### src/rtl/flit_sink.sv
// Packet receiver/checker for the NoC mux output: validates HEAD/DATA/TAIL framing and VC
// consistency, emits one completion record per packet and keeps flit/packet/error/toggle counts.
module flit_sink #(
  parameter int DATAW  = 64,
  parameter int TYPEW  = 2,
  parameter int VCHW   = 1,
  parameter int MAXLEN = 32,
  parameter int CNTW   = 16,
  parameter int ACCW   = 32
) (
  input  logic                   clk,
  input  logic                   rst_,
  input  logic [TYPEW+DATAW-1:0] idata,
  input  logic                   ivalid,
  input  logic [VCHW-1:0]        ivch,
  input  logic                   clr,
  output logic                   busy,
  output logic                   pkt_done,
  output logic [7:0]             pkt_len,
  output logic [VCHW-1:0]        pkt_vch,
  output logic                   pkt_err,
  output logic [2:0]             err_code,
  output logic [CNTW-1:0]        pkt_cnt,
  output logic [CNTW-1:0]        err_cnt,
  output logic [CNTW-1:0]        flit_cnt,
  output logic [ACCW-1:0]        toggle_acc
);

  localparam int PCW = $clog2(DATAW + 1);

  localparam logic [0:0] IDLE = 1'b0;
  localparam logic [0:0] BODY = 1'b1;

  localparam logic [TYPEW-1:0] T_NONE = 2'd0;
  localparam logic [TYPEW-1:0] T_HEAD = 2'd1;
  localparam logic [TYPEW-1:0] T_DATA = 2'd2;
  localparam logic [TYPEW-1:0] T_TAIL = 2'd3;

  localparam logic [2:0] E_NONE    = 3'd0;
  localparam logic [2:0] E_ORPHAN  = 3'd1;
  localparam logic [2:0] E_NESTED  = 3'd2;
  localparam logic [2:0] E_VCH     = 3'd3;
  localparam logic [2:0] E_OVERLEN = 3'd4;

  localparam logic [7:0]      MAXLEN_L = 8'(MAXLEN);
  localparam logic [CNTW-1:0] CNT_ONE  = {{(CNTW-1){1'b0}}, 1'b1};

  function automatic logic [PCW-1:0] popcount(input logic [DATAW-1:0] v);
    logic [PCW-1:0] c;
    c = '0;
    for (int i = 0; i < DATAW; i++) c = c + PCW'(v[i]);
    return c;
  endfunction

  logic [0:0]       state_r, state_nxt_s;
  logic [7:0]       len_r, len_nxt_s;
  logic [VCHW-1:0]  vch_r, vch_nxt_s;
  logic [2:0]       err_r, err_nxt_s;
  logic [DATAW-1:0] prev_r;

  logic [TYPEW-1:0] ftype_s;
  logic [DATAW-1:0] payload_s;
  logic             accept_s;
  logic             vch_mis_s;
  logic [2:0]       data_err_s;
  logic             rec_s;
  logic [7:0]       rec_len_s;
  logic [VCHW-1:0]  rec_vch_s;
  logic [2:0]       rec_err_s;
  logic [ACCW:0]    tsum_s;

  assign ftype_s    = idata[TYPEW+DATAW-1:DATAW];
  assign payload_s  = idata[DATAW-1:0];
  assign accept_s   = ivalid && (ftype_s != T_NONE);
  assign vch_mis_s  = (ivch != vch_r);
  assign data_err_s = vch_mis_s ? E_VCH : ((len_r == MAXLEN_L) ? E_OVERLEN : E_NONE);
  assign tsum_s     = {1'b0, toggle_acc} + (ACCW+1)'(popcount(payload_s ^ prev_r));

  // Next-state and completion-record decode for the accepted flit.
  always_comb begin
    state_nxt_s = state_r;
    len_nxt_s   = len_r;
    vch_nxt_s   = vch_r;
    err_nxt_s   = err_r;
    rec_s       = 1'b0;
    rec_len_s   = 8'd0;
    rec_vch_s   = ivch;
    rec_err_s   = E_NONE;
    if (accept_s) begin
      case (state_r)
        IDLE: begin
          if (ftype_s == T_HEAD) begin
            state_nxt_s = BODY;
            vch_nxt_s   = ivch;
            len_nxt_s   = 8'd0;
            err_nxt_s   = E_NONE;
          end else begin
            rec_s     = 1'b1;
            rec_err_s = E_ORPHAN;
          end
        end
        BODY: begin
          case (ftype_s)
            T_HEAD: begin
              // A fresh HEAD closes the open packet and immediately starts the next one.
              rec_s     = 1'b1;
              rec_len_s = len_r;
              rec_vch_s = vch_r;
              rec_err_s = (err_r != E_NONE) ? err_r : E_NESTED;
              vch_nxt_s = ivch;
              len_nxt_s = 8'd0;
              err_nxt_s = E_NONE;
            end
            T_DATA: begin
              len_nxt_s = (len_r == MAXLEN_L) ? len_r : (len_r + 8'd1);
              err_nxt_s = (err_r != E_NONE) ? err_r : data_err_s;
            end
            T_TAIL: begin
              state_nxt_s = IDLE;
              rec_s       = 1'b1;
              rec_len_s   = len_r;
              rec_vch_s   = vch_r;
              rec_err_s   = (err_r != E_NONE) ? err_r : (vch_mis_s ? E_VCH : E_NONE);
            end
            default: begin
              state_nxt_s = state_r;
            end
          endcase
        end
        default: begin
          state_nxt_s = IDLE;
        end
      endcase
    end else begin
      state_nxt_s = state_r;
    end
  end

  // Packet FSM, per-packet latches and the previous payload used for toggle counting.
  always_ff @(posedge clk or negedge rst_) begin
    if (!rst_) begin
      state_r <= IDLE;
      len_r   <= 8'd0;
      vch_r   <= '0;
      err_r   <= E_NONE;
      prev_r  <= '0;
      busy    <= 1'b0;
    end else begin
      state_r <= state_nxt_s;
      len_r   <= len_nxt_s;
      vch_r   <= vch_nxt_s;
      err_r   <= err_nxt_s;
      prev_r  <= accept_s ? payload_s : prev_r;
      busy    <= (state_r == BODY) || (state_nxt_s == BODY);
    end
  end

  // Completion record: one-cycle pulse, fields held until the next record.
  always_ff @(posedge clk or negedge rst_) begin
    if (!rst_) begin
      pkt_done <= 1'b0;
      pkt_len  <= 8'd0;
      pkt_vch  <= '0;
      pkt_err  <= 1'b0;
      err_code <= E_NONE;
    end else begin
      pkt_done <= rec_s;
      if (rec_s) begin
        pkt_len  <= rec_len_s;
        pkt_vch  <= rec_vch_s;
        pkt_err  <= (rec_err_s != E_NONE);
        err_code <= rec_err_s;
      end
    end
  end

  // Saturating statistics counters; clr wins over any increment.
  always_ff @(posedge clk or negedge rst_) begin
    if (!rst_) begin
      pkt_cnt    <= '0;
      err_cnt    <= '0;
      flit_cnt   <= '0;
      toggle_acc <= '0;
    end else if (clr) begin
      pkt_cnt    <= '0;
      err_cnt    <= '0;
      flit_cnt   <= '0;
      toggle_acc <= '0;
    end else begin
      if (rec_s && (rec_err_s == E_NONE) && (pkt_cnt != '1)) pkt_cnt <= pkt_cnt + CNT_ONE;
      if (rec_s && (rec_err_s != E_NONE) && (err_cnt != '1)) err_cnt <= err_cnt + CNT_ONE;
      if (accept_s && (flit_cnt != '1)) flit_cnt <= flit_cnt + CNT_ONE;
      if (accept_s) toggle_acc <= tsum_s[ACCW] ? '1 : tsum_s[ACCW-1:0];
    end
  end

endmodule

### config.mk
export PLATFORM = asap7
export DESIGN_NAME = flit_sink
export DESIGN_NICKNAME = d
export VERILOG_FILES = /design/src/rtl/flit_sink.sv
export SDC_FILE = /design/constraint.sdc
export NUM_CORES = 1
export LEC_CHECK = 0
export ABC_AREA = 0
export BUFFER_PORTS_ARGS = -buffer_cell BUFx2_ASAP7_75t_R
export CORE_MARGIN = 0.5
export CORE_UTILIZATION = 53
export CORNER = WC
export CTS_CLUSTER_SIZE = 25
export DETAILED_ROUTE_END_ITERATION = 16
export GPL_TIMING_DRIVEN = 0
export PLACE_DENSITY = 0.79
export RECOVER_POWER = 25
export REMOVE_ABC_BUFFERS = 1
export SLEW_MARGIN = 10
export SYNTH_ARGS = -nofsm -noshare
export SYNTH_HDL_FRONTEND = slang
export SYNTH_SLANG_ARGS = --single-unit
export TNS_END_PERCENT = 10
### constraint.sdc
# times in ps, capacitances in fF
create_clock -name clk -period 1760 [get_ports clk]
set_input_delay 352 -clock clk [delete_from_list [all_inputs] [get_ports clk]]
set_output_delay 352 -clock clk [all_outputs]
set_load 2 [all_outputs]
## Word level (Yosys, flattened, before mapping)

Index checks and enable logic that the tools add are counted.

| word-level totals | value |
|---|---|
| register bits | 172 |
| input port bits | 71 |
| output and inout bits | 95 |
| word-level logic and storage cells | 157 |

| operators by class | value |
|---|---|
| $add $sub $neg | 68 |
| equality and inequality tests | 12 |
| muxes and demuxes | 41 |
| bitwise logic cells | 2 |
| reductions and logical operators | 19 |

Operator list:

| kind | count |
|---|---|
| adder 7 x 1 -> 7 bit | 57 |
| 2-to-1 mux 16 bit | 6 |
| 2-to-1 mux 32 bit | 3 |
| XOR 64 bit | 1 |
| adder 16 x 1 -> 16 bit (second input constant) | 3 |
| inequality test 16 bit (second input constant) | 3 |
| 2-to-1 mux 8 bit | 5 |
| adder 32 x 7 -> 33 bit | 1 |
| case mux 8 bit (2 select lines) | 2 |
| case mux 3 bit (2 select lines) | 4 |
| 2-to-1 mux 3 bit | 7 |
| 2-to-1 mux 1 bit | 11 |
| nonzero test 2 bit | 5 |
| adder 8 x 1 -> 8 bit (second input constant) | 1 |
| equality test 8 x 6 -> 1 bit (second input constant) | 1 |
| AND reduction 4 bit | 2 |
| adder 6 x 1 -> 7 bit | 1 |
| adder 5 x 1 -> 6 bit | 1 |
| logical AND 1 bit | 6 |
| inequality test 3 bit (second input constant) | 2 |
| nonzero test 3 bit | 2 |
| adder 4 x 1 -> 5 bit | 1 |
| adder 3 x 1 -> 4 bit | 1 |
| equality test 2 bit (second input constant) | 2 |
| other kinds (13) | 14 |

## Depth between registers and ports, before layout

Gate-level depths: netlist (run 1).

| depth | value |
|---|---|
| depth in word-level cells | 68 |
| gate-level depth with buffers | 31 |
| depth with buffers taken out | 29 |

## Worst setup path before layout (run 1)

OpenSTA, ideal clock, no wires.

| timing path | value |
|---|---|
| path type | input to register |
| from | input idata[0] |
| to | register toggle_acc[18] |
| setup time | 40.4 ps |
| arrival | 1,803.7 ps |
| data required time | 1,719.6 ps |
| slack | -84.1 ps |
| cell stages on the path | 30 |
| path buffers | 2 |
| path through | XOR2x2 > FAx1 > INVx1 > FAx1 > FAx1 > INVx1 > FAx1 > INVx1 > FAx1 > INVx1 > FAx1 > INVx1 > FAx1 > INVx1 > FAx1 > FAx1 > INVx1 > FAx1 > INVx1 > MAJx2 > MAJx2 > MAJx2 > OA211x2 > OA31x2 > OA21x2 > OR2x2 > BUFx3 > BUFx3 > AO32x1 > AOI211x1 |

| on the way | value |
|---|---|
| longest elaborated chain between the ends | 68 |

RTL lines:

| item | line | text |
|---|---|---|
| start: declaration | 13 | `input logic [TYPEW+DATAW-1:0] idata,` |
| XOR 64 bit | 77 | `assign tsum_s = {1'b0, toggle_acc} + (ACCW+1)'(popcount(payload_s ^ prev_r));` |
| adder 1 x 1 -> 2 bit | 51 | `for (int i = 0; i < DATAW; i++) c = c + PCW'(v[i]);` |
| adder 2 x 1 -> 3 bit | 51 |  |
| adder 3 x 1 -> 4 bit | 51 |  |
| adder 4 x 1 -> 5 bit | 51 |  |
| adder 5 x 1 -> 6 bit | 51 |  |
| adder 6 x 1 -> 7 bit | 51 |  |
| adder 7 x 1 -> 7 bit (57 in a row) | 51 |  |
| adder 32 x 7 -> 33 bit | 77 |  |
| 2-to-1 mux 32 bit (2 in a row) | 193 | `if (accept_s) toggle_acc <= tsum_s[ACCW] ? '1 : tsum_s[ACCW-1:0];` |
| 2-to-1 mux 32 bit | 184 | `end else if (clr) begin` |
| end signal: assignment | 193 |  |
| end: declaration | 26 | `output logic [ACCW-1:0] toggle_acc` |

No other way between the ends. The select of a mux whose other input is x is not followed.
A chain may end at the register's enable or synchronous reset.

## Worst setup path in the final report (run 1)

| timing path | value |
|---|---|
| from | input idata[6] |
| to | register toggle_acc[18] |

| on the way | value |
|---|---|
| longest elaborated chain between the ends | 63 |

RTL lines:

| item | line |
|---|---|
| XOR 64 bit | 77 |
| adder 6 x 1 -> 7 bit | 51 |
| adder 7 x 1 -> 7 bit (57 in a row) | 51 |
| adder 32 x 7 -> 33 bit | 77 |
| 2-to-1 mux 32 bit (2 in a row) | 193 |
| 2-to-1 mux 32 bit | 184 |

No other way between the ends. The select of a mux whose other input is x is not followed.

==> summary.txt, run 1 <==
Outcome
  – Failing checks: slew limit
  – Status: complete, but fails checks

Drt
  – DR vias: 11044
  – Drt first-iter violations: 364
  – WL/cell: 1.87 um
  – Final ANT Viol Nets: 0
  – Wire length on M3: 1540 um
  – M2 Wirelength: 1090 um
  – Post-Route WL: 3000 um
  – WL M4: 276 um
  – DRC Markers: 0
  – DRT Pass-1 Iters: 4
  – Drt via density: 6.87
  – Top Metal Used: M5

Setup path
  – FF-to-FF setup slack: 161 ps
  – Maximum fanout along the worst path: 8
  – WS Path Type: input port to register
  – Critical path required time: 1839 ps
  – CP dominant cell by count: FAx1
  – Slowest CP cell: FAx1
  – CP arrival: 1823 ps
  – Max incr delay on CP: 108 ps
  – Startpoint Class: input port
  – CP endpoint kind: register

Floorplan
  – Floorplan Core Area: 300 um2
  – Die area: 341 um2
  – Die Wd: 18.5 um
  – FP Rows: 64
  – Die Ht: 18.5 um
  – Starting Density: 53.8%
  – Boundary pin count: 166

Clock tree
  – Root Buffer: BUFx4
  – Worst-skew pair later-pin latency: 128 ps
  – Clock sink count: 171
  – Maximum buffer depth of the clock tree: 2
  – CTS tree: built
  – H-Tree Depth: 4
  – CTS buffer count: 17
  – CTS clk-pin slew, worst paths: 28 ps
  – Hold buffer count at CTS: 0

Synth
  – Count leader, synth: INVx1
  – Area contributors post-synth: DFFASRHQNx1, XNOR2x2, FAx1
  – Syn Area/Cell: 0.141 um2
  – Synth unique cells: 42
  – Post-Syn Instances: 1149
  – Synth Flop Type: DFFASRHQNx1
  – Sequential fraction of the synthesis area: 40.1%
  – Post-Synthesis Cell Area: 162 um2
  – Largest area contributor in the netlist: DFFASRHQNx1
  – Top cell type's share of synthesized area: 40.1%
  – Synth cell count leaders: INVx1, DFFASRHQNx1, AO21x1
  – #FFs+latches synth: 171
  – Share of flip-flops with an asynchronous set or reset: 100%
  – Warning count from the yosys run: 1

Timing
  – Minimum clock period: 1744 ps
  – Final period util: 99.1%
  – Tightest Pin Transition: 357 ps
  – Fmax: 573 MHz
  – Final count of negative-setup-slack endpoints: 0
  – Rel. slew slack: -11.6%
  – Clk_skew: 9.53 ps
  – Slew Limit Fails: 98
  – Setup TNS: 0 ps
  – Final hold violations: 0
  – RSZ-0062 raised after global routing: yes

Worst hold path
  – Type of the worst min-delay path: register to register

Placement
  – Post-DP HPWL: 2260 um
  – Buffers added on ports: 165
  – Routability congestion estimate: 0.548

GRT
  – Vias in the first global route: 10501
  – GR Util All Layers: 10.9%
  – First-pass GRT wire length: 4940 um
  – Largest net degree at the start of global routing: 49
  – Global route overflow: 0

Cells and area
  – Nets: 1594
  – Area growth syn-to-layout: 17.4%
  – Proportion of layout cells with a drive suffix above 1: 30.2%
  – Antenna fix cells: 0

Flow run
  – Maxcap violations: 0
## metal layers
| layer | up-vias | track usage (%) |
|---|---|---|
| M6 | 0 | 0 |
| M3 | 615 | 22.5 |
| M1 | 4070 | - |
| M2 | 6248 | 25.4 |
| M4 | 111 | 3.00 |
| M7 | - | 0 |
| M5 | 0 | 2.68 |
## flip-flops by register name, indices dropped and copies added, names as in the netlist, 2 cells and up
name        flops
err_r           2
pkt_len         8
len_r           8
toggle_acc     32
flit_cnt       16
err_cnt        16
pkt_cnt        16
prev_r         64
err_code        3
## path summary, 6_finish.rpt
kind,startpoint,to,depth (start not counted)
max reg2reg,prev_r[6],toggle_acc[18],28
max,idata[6],toggle_acc[18],29
min reg2reg,pkt_len[6],pkt_len[6],1
max in group asynchronous,rst_,pkt_len[7],3
min in group asynchronous,rst_,toggle_acc[19],1
min,pkt_len[6],pkt_len[6],1
## final cells by class
type | instances | area, um2
clock buffer | 22 | 4.17
clock inverter | 10 | 1.20
fill | 1481 | 111
inverter | 207 | 9.13
multi-input combinational | 708 | 83.0
sequential | 171 | 64.8
tap | 128 | 3.73
tie | 171 | 7.48
timing repair buffer | 191 | 16.2
## what timing repair did
| action | CTS | global route |
|---|---|---|
| setup buffers | 7 | 1 |
| hold endpoints to repair | 0 | 0 |
| endpoints found under the setup margin | 32 | 32 |
| pin swaps | 12 | 32 |
| cloned | 2 | 0 |
| resized for setup | 4 | 6 |
## critical path: cells and delay by family
family                     cells  cell delay, ps
buffers and inverters          9             268
xor gates and xnor gates       1              44
and+or+nand+nor                1              56
AOI/OAI and AO/OA              5             228
adders and majority gates     13             869
## kinds of logic (layout without fill, tap and decap cells)
family | count (synthesis) | count (layout) | share of synthesized area, %
and+or+nand+nor | 325 | 327 | 18.7
DFF | 171 | 171 | 40.1
adders and majority gates | 60 | 60 | 7.40
buffers and inverters | 271 | 430 | 8.79
xor gates and xnor gates | 103 | 103 | 10.2
other | 1 | 171 | 0.0271
AOI/OAI and AO/OA | 218 | 218 | 14.8
## layout by cell type (no fill, tap or decap), drive strengths merged
| cell | synthesis | layout |
|---|---|---|
| AND2 | 25 | 25 |
| AND3 | 40 | 40 |
| AND4 | 6 | 6 |
| AND5 | 3 | 3 |
| AO21 | 91 | 91 |
| AO211 | 1 | 1 |
| AO22 | 4 | 4 |
| AO221 | 4 | 4 |
| AO31 | 1 | 1 |
| AO32 | 6 | 6 |
| AOI21 | 14 | 14 |
| AOI211 | 5 | 5 |
| AOI221 | 3 | 3 |
| BUF | 64 | 213 |
| CKINVDC | 0 | 1 |
| DFFASRHQN | 171 | 171 |
| FA | 56 | 56 |
| INV | 207 | 216 |
| MAJ | 4 | 4 |
| NAND2 | 30 | 30 |
| NAND3 | 2 | 2 |
| NOR2 | 85 | 86 |
| NOR3 | 2 | 2 |
| OA21 | 26 | 26 |
| OA211 | 22 | 22 |
| OA31 | 2 | 2 |
| OA33 | 2 | 2 |
| OAI21 | 29 | 29 |
| OAI22 | 8 | 8 |
| OR2 | 30 | 31 |
| OR3 | 56 | 56 |
| OR4 | 26 | 26 |
| OR5 | 20 | 20 |
| TIEHI | 1 | 171 |
| XNOR2 | 87 | 87 |
| XOR2 | 16 | 16 |
## per-stage QoR
step	hold slack (ps)	setup WS, ps	utilization [%]	std cells	cell area, um2
2_1_floorplan	81.2	-50.0	-	1255	164
3_3_place_gp	83.9	-219	59.8	1548	180
3_5_place_dp	84.0	-223	61.2	1564	184
4_1_cts	84.9	-5.44	63.3	1605	190
5_1_grt	88.0	-62.6	63.2	1608	190
6_report	84.8	15.7	63.2	1608	190
Power of run 1 is not shown: default switching activity piles up to over one toggle a cycle in this logic, so the estimate is an artifact.
==> inputs of run 2 (changes only) <==
--- a/config.mk
+++ b/config.mk
@@ -8,12 +8,12 @@
 export ABC_AREA = 0
 export BUFFER_PORTS_ARGS = -buffer_cell BUFx2_ASAP7_75t_R
 export CORE_MARGIN = 0.5
-export CORE_UTILIZATION = 53
+export CORE_UTILIZATION = 50
 export CORNER = WC
 export CTS_CLUSTER_SIZE = 25
 export DETAILED_ROUTE_END_ITERATION = 16
 export GPL_TIMING_DRIVEN = 0
-export PLACE_DENSITY = 0.79
+export PLACE_DENSITY = 0.75
 export RECOVER_POWER = 25
 export REMOVE_ABC_BUFFERS = 1
 export SLEW_MARGIN = 10
==> summary.txt, run 2 (same netlist as run 1, synthesis figures left out) <==
Outcome
  – Status: complete, but fails checks
  – Failing checks: slew limit

Timing
  – Rel. slew slack: -31.0% (-19 points)
  – Fmax: 575 MHz (+0.23%)
  – Final count of negative-setup-slack endpoints: 0 (unchanged)
  – Final WS setup: 19.7 ps (+4.03 ps)
  – Final period util: 98.9% (-0.23 points)
  – Minimum clock period: 1740 ps (-4.03 ps)
  – Final hold violations: 0 (unchanged)
  – Slew Limit Fails: 108 (+10%)
  – RSZ-0062 raised after global routing: yes
  – Clk_skew: 8.72 ps (-0.811 ps)
  – Tightest Pin Transition: 419 ps (+62.2 ps)

Worst hold path
  – Min-delay src: pkt_len[6]
  – Type of the worst min-delay path: register to register

Setup path
  – Maximum fanout along the worst path: 8 (unchanged)
  – Critical path required time: 1838 ps (about the same)
  – WS Path Type: input port to register
  – Top delay family on crit path: adder cells
  – Max incr delay on CP: 110 ps (+3 ps)
  – RR Endpoint: toggle_acc[15]
  – CP startpoint: idata[2]
  – CP endpoint kind: register
  – Startpoint Class: input port
  – CP bufs+invs: 9 (unchanged)
  – CP arrival: 1818 ps (-4 ps)
  – Reg2Reg Depth: 28 (unchanged)
  – Path length in cells of the critical path: 29 (unchanged)
  – FF-to-FF setup slack: 159 ps (-2 ps)
  – Worst setup endpoint: toggle_acc[18]
  – Slowest CP cell: FAx1
  – R2R Path Start: prev_r[2]
  – CP dominant cell by count: FAx1

Cells and area
  – Proportion of layout cells with a drive suffix above 1: 30.5% (+0.31 points)
  – Area growth syn-to-layout: 18.2%
  – Fillers: 1645 (+11%)
  – Antenna fix cells: 0 (unchanged)
  – Fin area: 191 um2 (+0.63%)
  – Nets: 1605 (+0.69%)
  – Final Util: 59.8% (-3.4 points)
  – Top reg by flops: prev_r
  – Leading cell type in the layout, fill and taps excluded: INVx1
  – Largest regs: prev_r: 64 flops, toggle_acc: 32 flops
  – Commonest cells after routing, fill and taps aside: INVx1, BUFx2, DFFASRHQNx1, TIEHIx1, AO21x1
  – Max reg flops: 64 (unchanged)

Placement
  – Dpl cell area: 184 um2 (+0.17%)
  – Routability congestion estimate: 0.568 (+3.6%)
  – Place WS: -237 ps (-13.6 ps)
  – Buffers added on ports: 165 (unchanged)
  – Post-DP HPWL: 2250 um (-0.38%)

GRT
  – Largest net degree at the start of global routing: 62 (+27%)
  – Global route overflow: 0 (unchanged)
  – First-pass GRT wire length: 4930 um (-0.18%)
  – GR Util All Layers: 10.3% (-0.59 points)
  – Vias in the first global route: 10532 (+0.30%)

Floorplan
  – Floorplan Core Area: 319 um2 (+6.3%)
  – Die area: 360 um2 (+5.7%)
  – Die Wd: 19.0 um (+2.8%)
  – Starting Density: 50.6% (-3.2 points)
  – Boundary pin count: 166 (unchanged)
  – Die Ht: 19.0 um (+2.8%)
  – FP Rows: 66 (+3.1%)

Clock tree
  – Clock sink count: 171 (unchanged)
  – H-Tree Depth: 4 (unchanged)
  – CTS tree: built
  – CTS clk-pin slew, worst paths: 26 ps (-2 ps)
  – Maximum buffer depth of the clock tree: 2 (unchanged)
  – Worst-skew pair later-pin latency: 128 ps (about the same)
  – Root Buffer: BUFx4
  – CTS buffer count: 17 (unchanged)

Drt
  – Drt via density: 6.89 (+0.27%)
  – DRC Markers: 0 (unchanged)
  – DR vias: 11177 (+1.2%)
  – Post-Route WL: 3010 um (+0.27%)
  – WL/cell: 1.86 um (-0.66%)
  – Drt first-iter violations: 343 (-5.8%)
  – DRT Pass-1 Iters: 4 (unchanged)
  – Final ANT Viol Nets: 0 (unchanged)

Flow run
  – Maxcap violations: 0 (unchanged)
[run 2: cell count changes in the layout (fill, tap and decap cells not counted), sizes merged]
cell / delta
BUF: +9
CKINVDC: -1
INV: -1
NOR2: +3
OA21: +1
[run 2: cell type report]
type / count / area [um2] / share of cell area [%]
Multi-Input combinational cell: 712 / 83.3 / 43.6
Clock inverter: 8 / 0.700 / 0.367
Tap cell: 132 / 3.85 / 2.02
Sequential cell: 171 / 64.8 / 33.9
Timing Repair Buffer: 198 / 17.3 / 9.05
Inverter: 207 / 9.13 / 4.78
Tie cell: 171 / 7.48 / 3.92
Clock buffer: 24 / 4.34 / 2.28
[run 2: per-layer routing]
layer	up-vias	wire length [um]	share of wire, %	global-route usage, %
M4	121	279	9.3	2.96
M5	0	99	3.3	2.98
M1	4096	-	-	-
M3	628	1520	50	20.7
M6	0	0	0	0
M7	-	0	0	0
M2	6332	1120	37	24.2
[run 2: worst min-delay path by stage]
stage,end,cells past startpoint,slack (ps)
after floorplan,err_code[0],1,81
after global placement,pkt_len[7],1,84
after detailed placement,pkt_len[4],1,85
after CTS,pkt_len[6],1,85
after global routing,pkt_len[6],1,87
final,pkt_len[6],1,84
[run 2: through the flow]
step                      TNS, ps  hold slack [ps]  std cells
after global placement      -6608             84.4       1552
final                           0             84.4       1623
after floorplan             -1046             81.2       1255
after CTS                   -38.4             85.3       1610
after global routing        -1005             86.6       1623
after detailed placement    -6993             84.7       1568
[run 2: repair_timing]
| item | in CTS | in global routing |
|---|---|---|
| resized for setup | 10 | 9 |
| setup buffers | 8 | 9 |
| endpoints found under the setup margin | 32 | 32 |
| hold buffers | 0 | 0 |
| pin swaps | 25 | 26 |
| cloned | 2 | 4 |
[run 2: worst register-to-register path, delay by kind of cell, from the launching register on]
kind / cells / stage delay [ps]
fa+ha+maj: 13 / 874
buf+inv: 8 / 250
compound gates: 5 / 240
flops: 1 / 104
xor+xnor: 1 / 54
simple gates: 1 / 47
Power of run 2 is left out for the same reason.
==> inputs of run 3 (changes only) <==
--- a/config.mk
+++ b/config.mk
@@ -7,7 +7,6 @@
 export LEC_CHECK = 0
 export ABC_AREA = 0
 export BUFFER_PORTS_ARGS = -buffer_cell BUFx2_ASAP7_75t_R
-export CORE_MARGIN = 0.5
 export CORE_UTILIZATION = 50
 export CORNER = WC
 export CTS_CLUSTER_SIZE = 25
==> summary.txt, run 3 (same netlist as run 1, synthesis figures left out) <==
Timing
  – Final period util: 99.0% (+0.16 points)
  – Tightest Pin Transition: 436 ps (+16.5 ps)
  – Final count of negative-setup-slack endpoints: 0 (unchanged)
  – Fmax: 574 MHz (-0.16%)
  – Minimum clock period: 1743 ps (+2.83 ps)
  – RSZ-0062 raised after global routing: yes
  – Final hold violations: 0 (unchanged)
  – Clk_skew: 9.04 ps (+0.314 ps)
  – Rel. slew slack: -36.2% (-5.2 points)
  – Slew Limit Fails: 176 (+63%)

Drt
  – Drt via density: 6.83 (-0.82%)
  – DRC Markers: 0 (unchanged)
  – Drt first-iter violations: 214 (-38%)
  – WL/cell: 1.88 um (+1.5%)
  – DR vias: 11003 (-1.6%)
  – Post-Route WL: 3040 um (+0.76%)
  – DRT Pass-1 Iters: 5 (+1)
  – Final ANT Viol Nets: 0 (unchanged)

Clock tree
  – CTS tree: built
  – Root Buffer: BUFx4
  – Worst-skew pair later-pin latency: 128 ps (about the same)
  – Hold buffer count at CTS: 0 (unchanged)
  – Maximum buffer depth of the clock tree: 2 (unchanged)
  – CTS clk-pin slew, worst paths: 25 ps (about the same)
  – CTS buffer count: 17 (unchanged)
  – Clock sink count: 171 (unchanged)
  – H-Tree Depth: 4 (unchanged)

Setup path
  – FF-to-FF setup slack: 156 ps (-3 ps)
  – CP dominant cell by count: FAx1
  – CP endpoint kind: register
  – Max incr delay on CP: 109 ps (-2 ps)
  – WS Path Type: input port to register
  – CP arrival: 1830 ps (+12 ps)
  – RR Endpoint: toggle_acc[29]
  – Maximum fanout along the worst path: 8 (unchanged)
  – Startpoint Class: input port
  – Reg2Reg Depth: 29 (+3.6%)
  – Critical path required time: 1847 ps (+9 ps)
  – Slowest CP cell: FAx1
  – R2R Path Start: prev_r[0]

GRT
  – Largest net degree at the start of global routing: 61 (-1.6%)
  – Most used routing layer in global routing: M2
  – First-pass GRT wire length: 5010 um (+1.5%)
  – Global route overflow: 0 (unchanged)
  – M4 global-route usage: 3.08% (+0.12 points)
  – GR Util All Layers: 9.39% (-0.96 points)
  – M3 Track Usage GR: 18.1% (-2.6 points)
  – Vias in the first global route: 10423 (-1.0%)
  – Global Route M2 Usage: 21.8% (-2.5 points)

Worst hold path
  – Type of the worst min-delay path: register to register
  – WHS Endpoint: pkt_len[7]
  – Min-delay src: pkt_len[7]
  – Hold path depth: 1 (unchanged)

Outcome
  – Failing checks: slew limit
  – Status: complete, but fails checks

Floorplan
  – FP Rows: 66 (unchanged)
  – Floorplan Core Area: 319 um2 (unchanged)
  – Die area: 399 um2 (+11%)
  – Boundary pin count: 166 (unchanged)
  – Starting Density: 50.6% (unchanged)
  – Die Wd: 20.0 um (+5.3%)
  – Die Ht: 20.0 um (+5.3%)

Cells and area
  – Leading cell type in the layout, fill and taps excluded: INVx1
  – Area growth syn-to-layout: 17.2%
  – Proportion of layout cells with a drive suffix above 1: 30.2% (-0.36 points)
  – Nets: 1593 (-0.75%)
  – Max reg flops: 64 (unchanged)
  – Area of the multi-input gates: 83.1 um2 (-0.26%)
  – Final Util: 59.3% (-0.50 points)
  – Fin area: 189 um2 (-0.83%)
  – Commonest cells after routing, fill and taps aside: INVx1, BUFx2, DFFASRHQNx1, TIEHIx1, AO21x1
  – Fillers: 1657 (+0.73%)
  – Top reg by flops: prev_r
  – Antenna fix cells: 0 (unchanged)
  – Largest regs: prev_r: 64 flops, toggle_acc: 32 flops
  – Reg area: 64.8 um2 (unchanged)

Placement
  – Dpl cell area: 183 um2 (-0.44%)
  – Post-DP HPWL: 2310 um (+2.8%)
  – Routability congestion estimate: 0.561 (-1.2%)
  – Buffers added on ports: 165 (unchanged)

Flow run
  – Maxcap violations: 0 (unchanged)
-- run 3: cell types whose count changed in the layout (fill, tap and decap cells not counted), sizes merged --
cell,previous run,this run
BUF,222,213
NOR2,89,87
OA21,27,26
-- run 3: worst max path at each step --
stage | start | to | slack, ps | depth (start not counted)
2_1_floorplan | idata[0] | toggle_acc[18] | -50 | 28
5_1_grt | idata[0] | toggle_acc[18] | -50 | 29
3_5_place_dp | idata[0] | toggle_acc[26] | -225 | 29
3_3_place_gp | idata[0] | toggle_acc[8] | -222 | 29
6_report | idata[0] | toggle_acc[19] | 17 | 30
4_1_cts | idata[2] | toggle_acc[18] | -2 | 29
-- run 3: critical path, delay by kind of cell --
kind / cells / cell delay [ps]
buffers and inverters: 10 / 305
AND/OR/NAND/NOR: 1 / 22
XOR/XNOR: 1 / 43
AO/OA/AOI/OAI: 5 / 233
adder cells (fa/ha/maj): 13 / 869
-- run 3: area by class of cell --
class | instances | share of cell area, %
inverters | 207 | 4.82
clock buffers | 24 | 2.40
repair buffers | 189 | 8.31
tie cells | 171 | 3.95
well taps | 132 | 2.03
clock inverters | 8 | 0.354
multi-input cells | 709 | 43.9
flip-flops and latches | 171 | 34.2
-- run 3: through the flow --
stage	worst slack [ps]	hold WS [ps]	cells	setup TNS, ps
2_1_floorplan	-50.0	81.2	1255	-1046
3_3_place_gp	-222	84.2	1552	-6599
3_5_place_dp	-225	84.7	1566	-6536
4_1_cts	-2.49	85.3	1606	-3.07
5_1_grt	-50.3	85.5	1611	-1204
6_report	16.9	84.8	1611	0
-- run 3: metal layers --
metal	part of all wire, %	up-vias	routed length, um
M1	-	4072	-
M2	37	6163	1120
M3	49	649	1490
M4	9.8	119	298
M5	4.2	0	127
M6	0	0	0
M7	0	-	0
-- run 3: repair_timing --
item / 4_1_cts / 5_1_grt
gates resized for setup: 5 / 7
setup buffers: 6 / 2
cloned: 2 / 1
setup endpoints to repair: 32 / 32
pin swaps: 18 / 27
Power of run 3 is left out for the same reason.
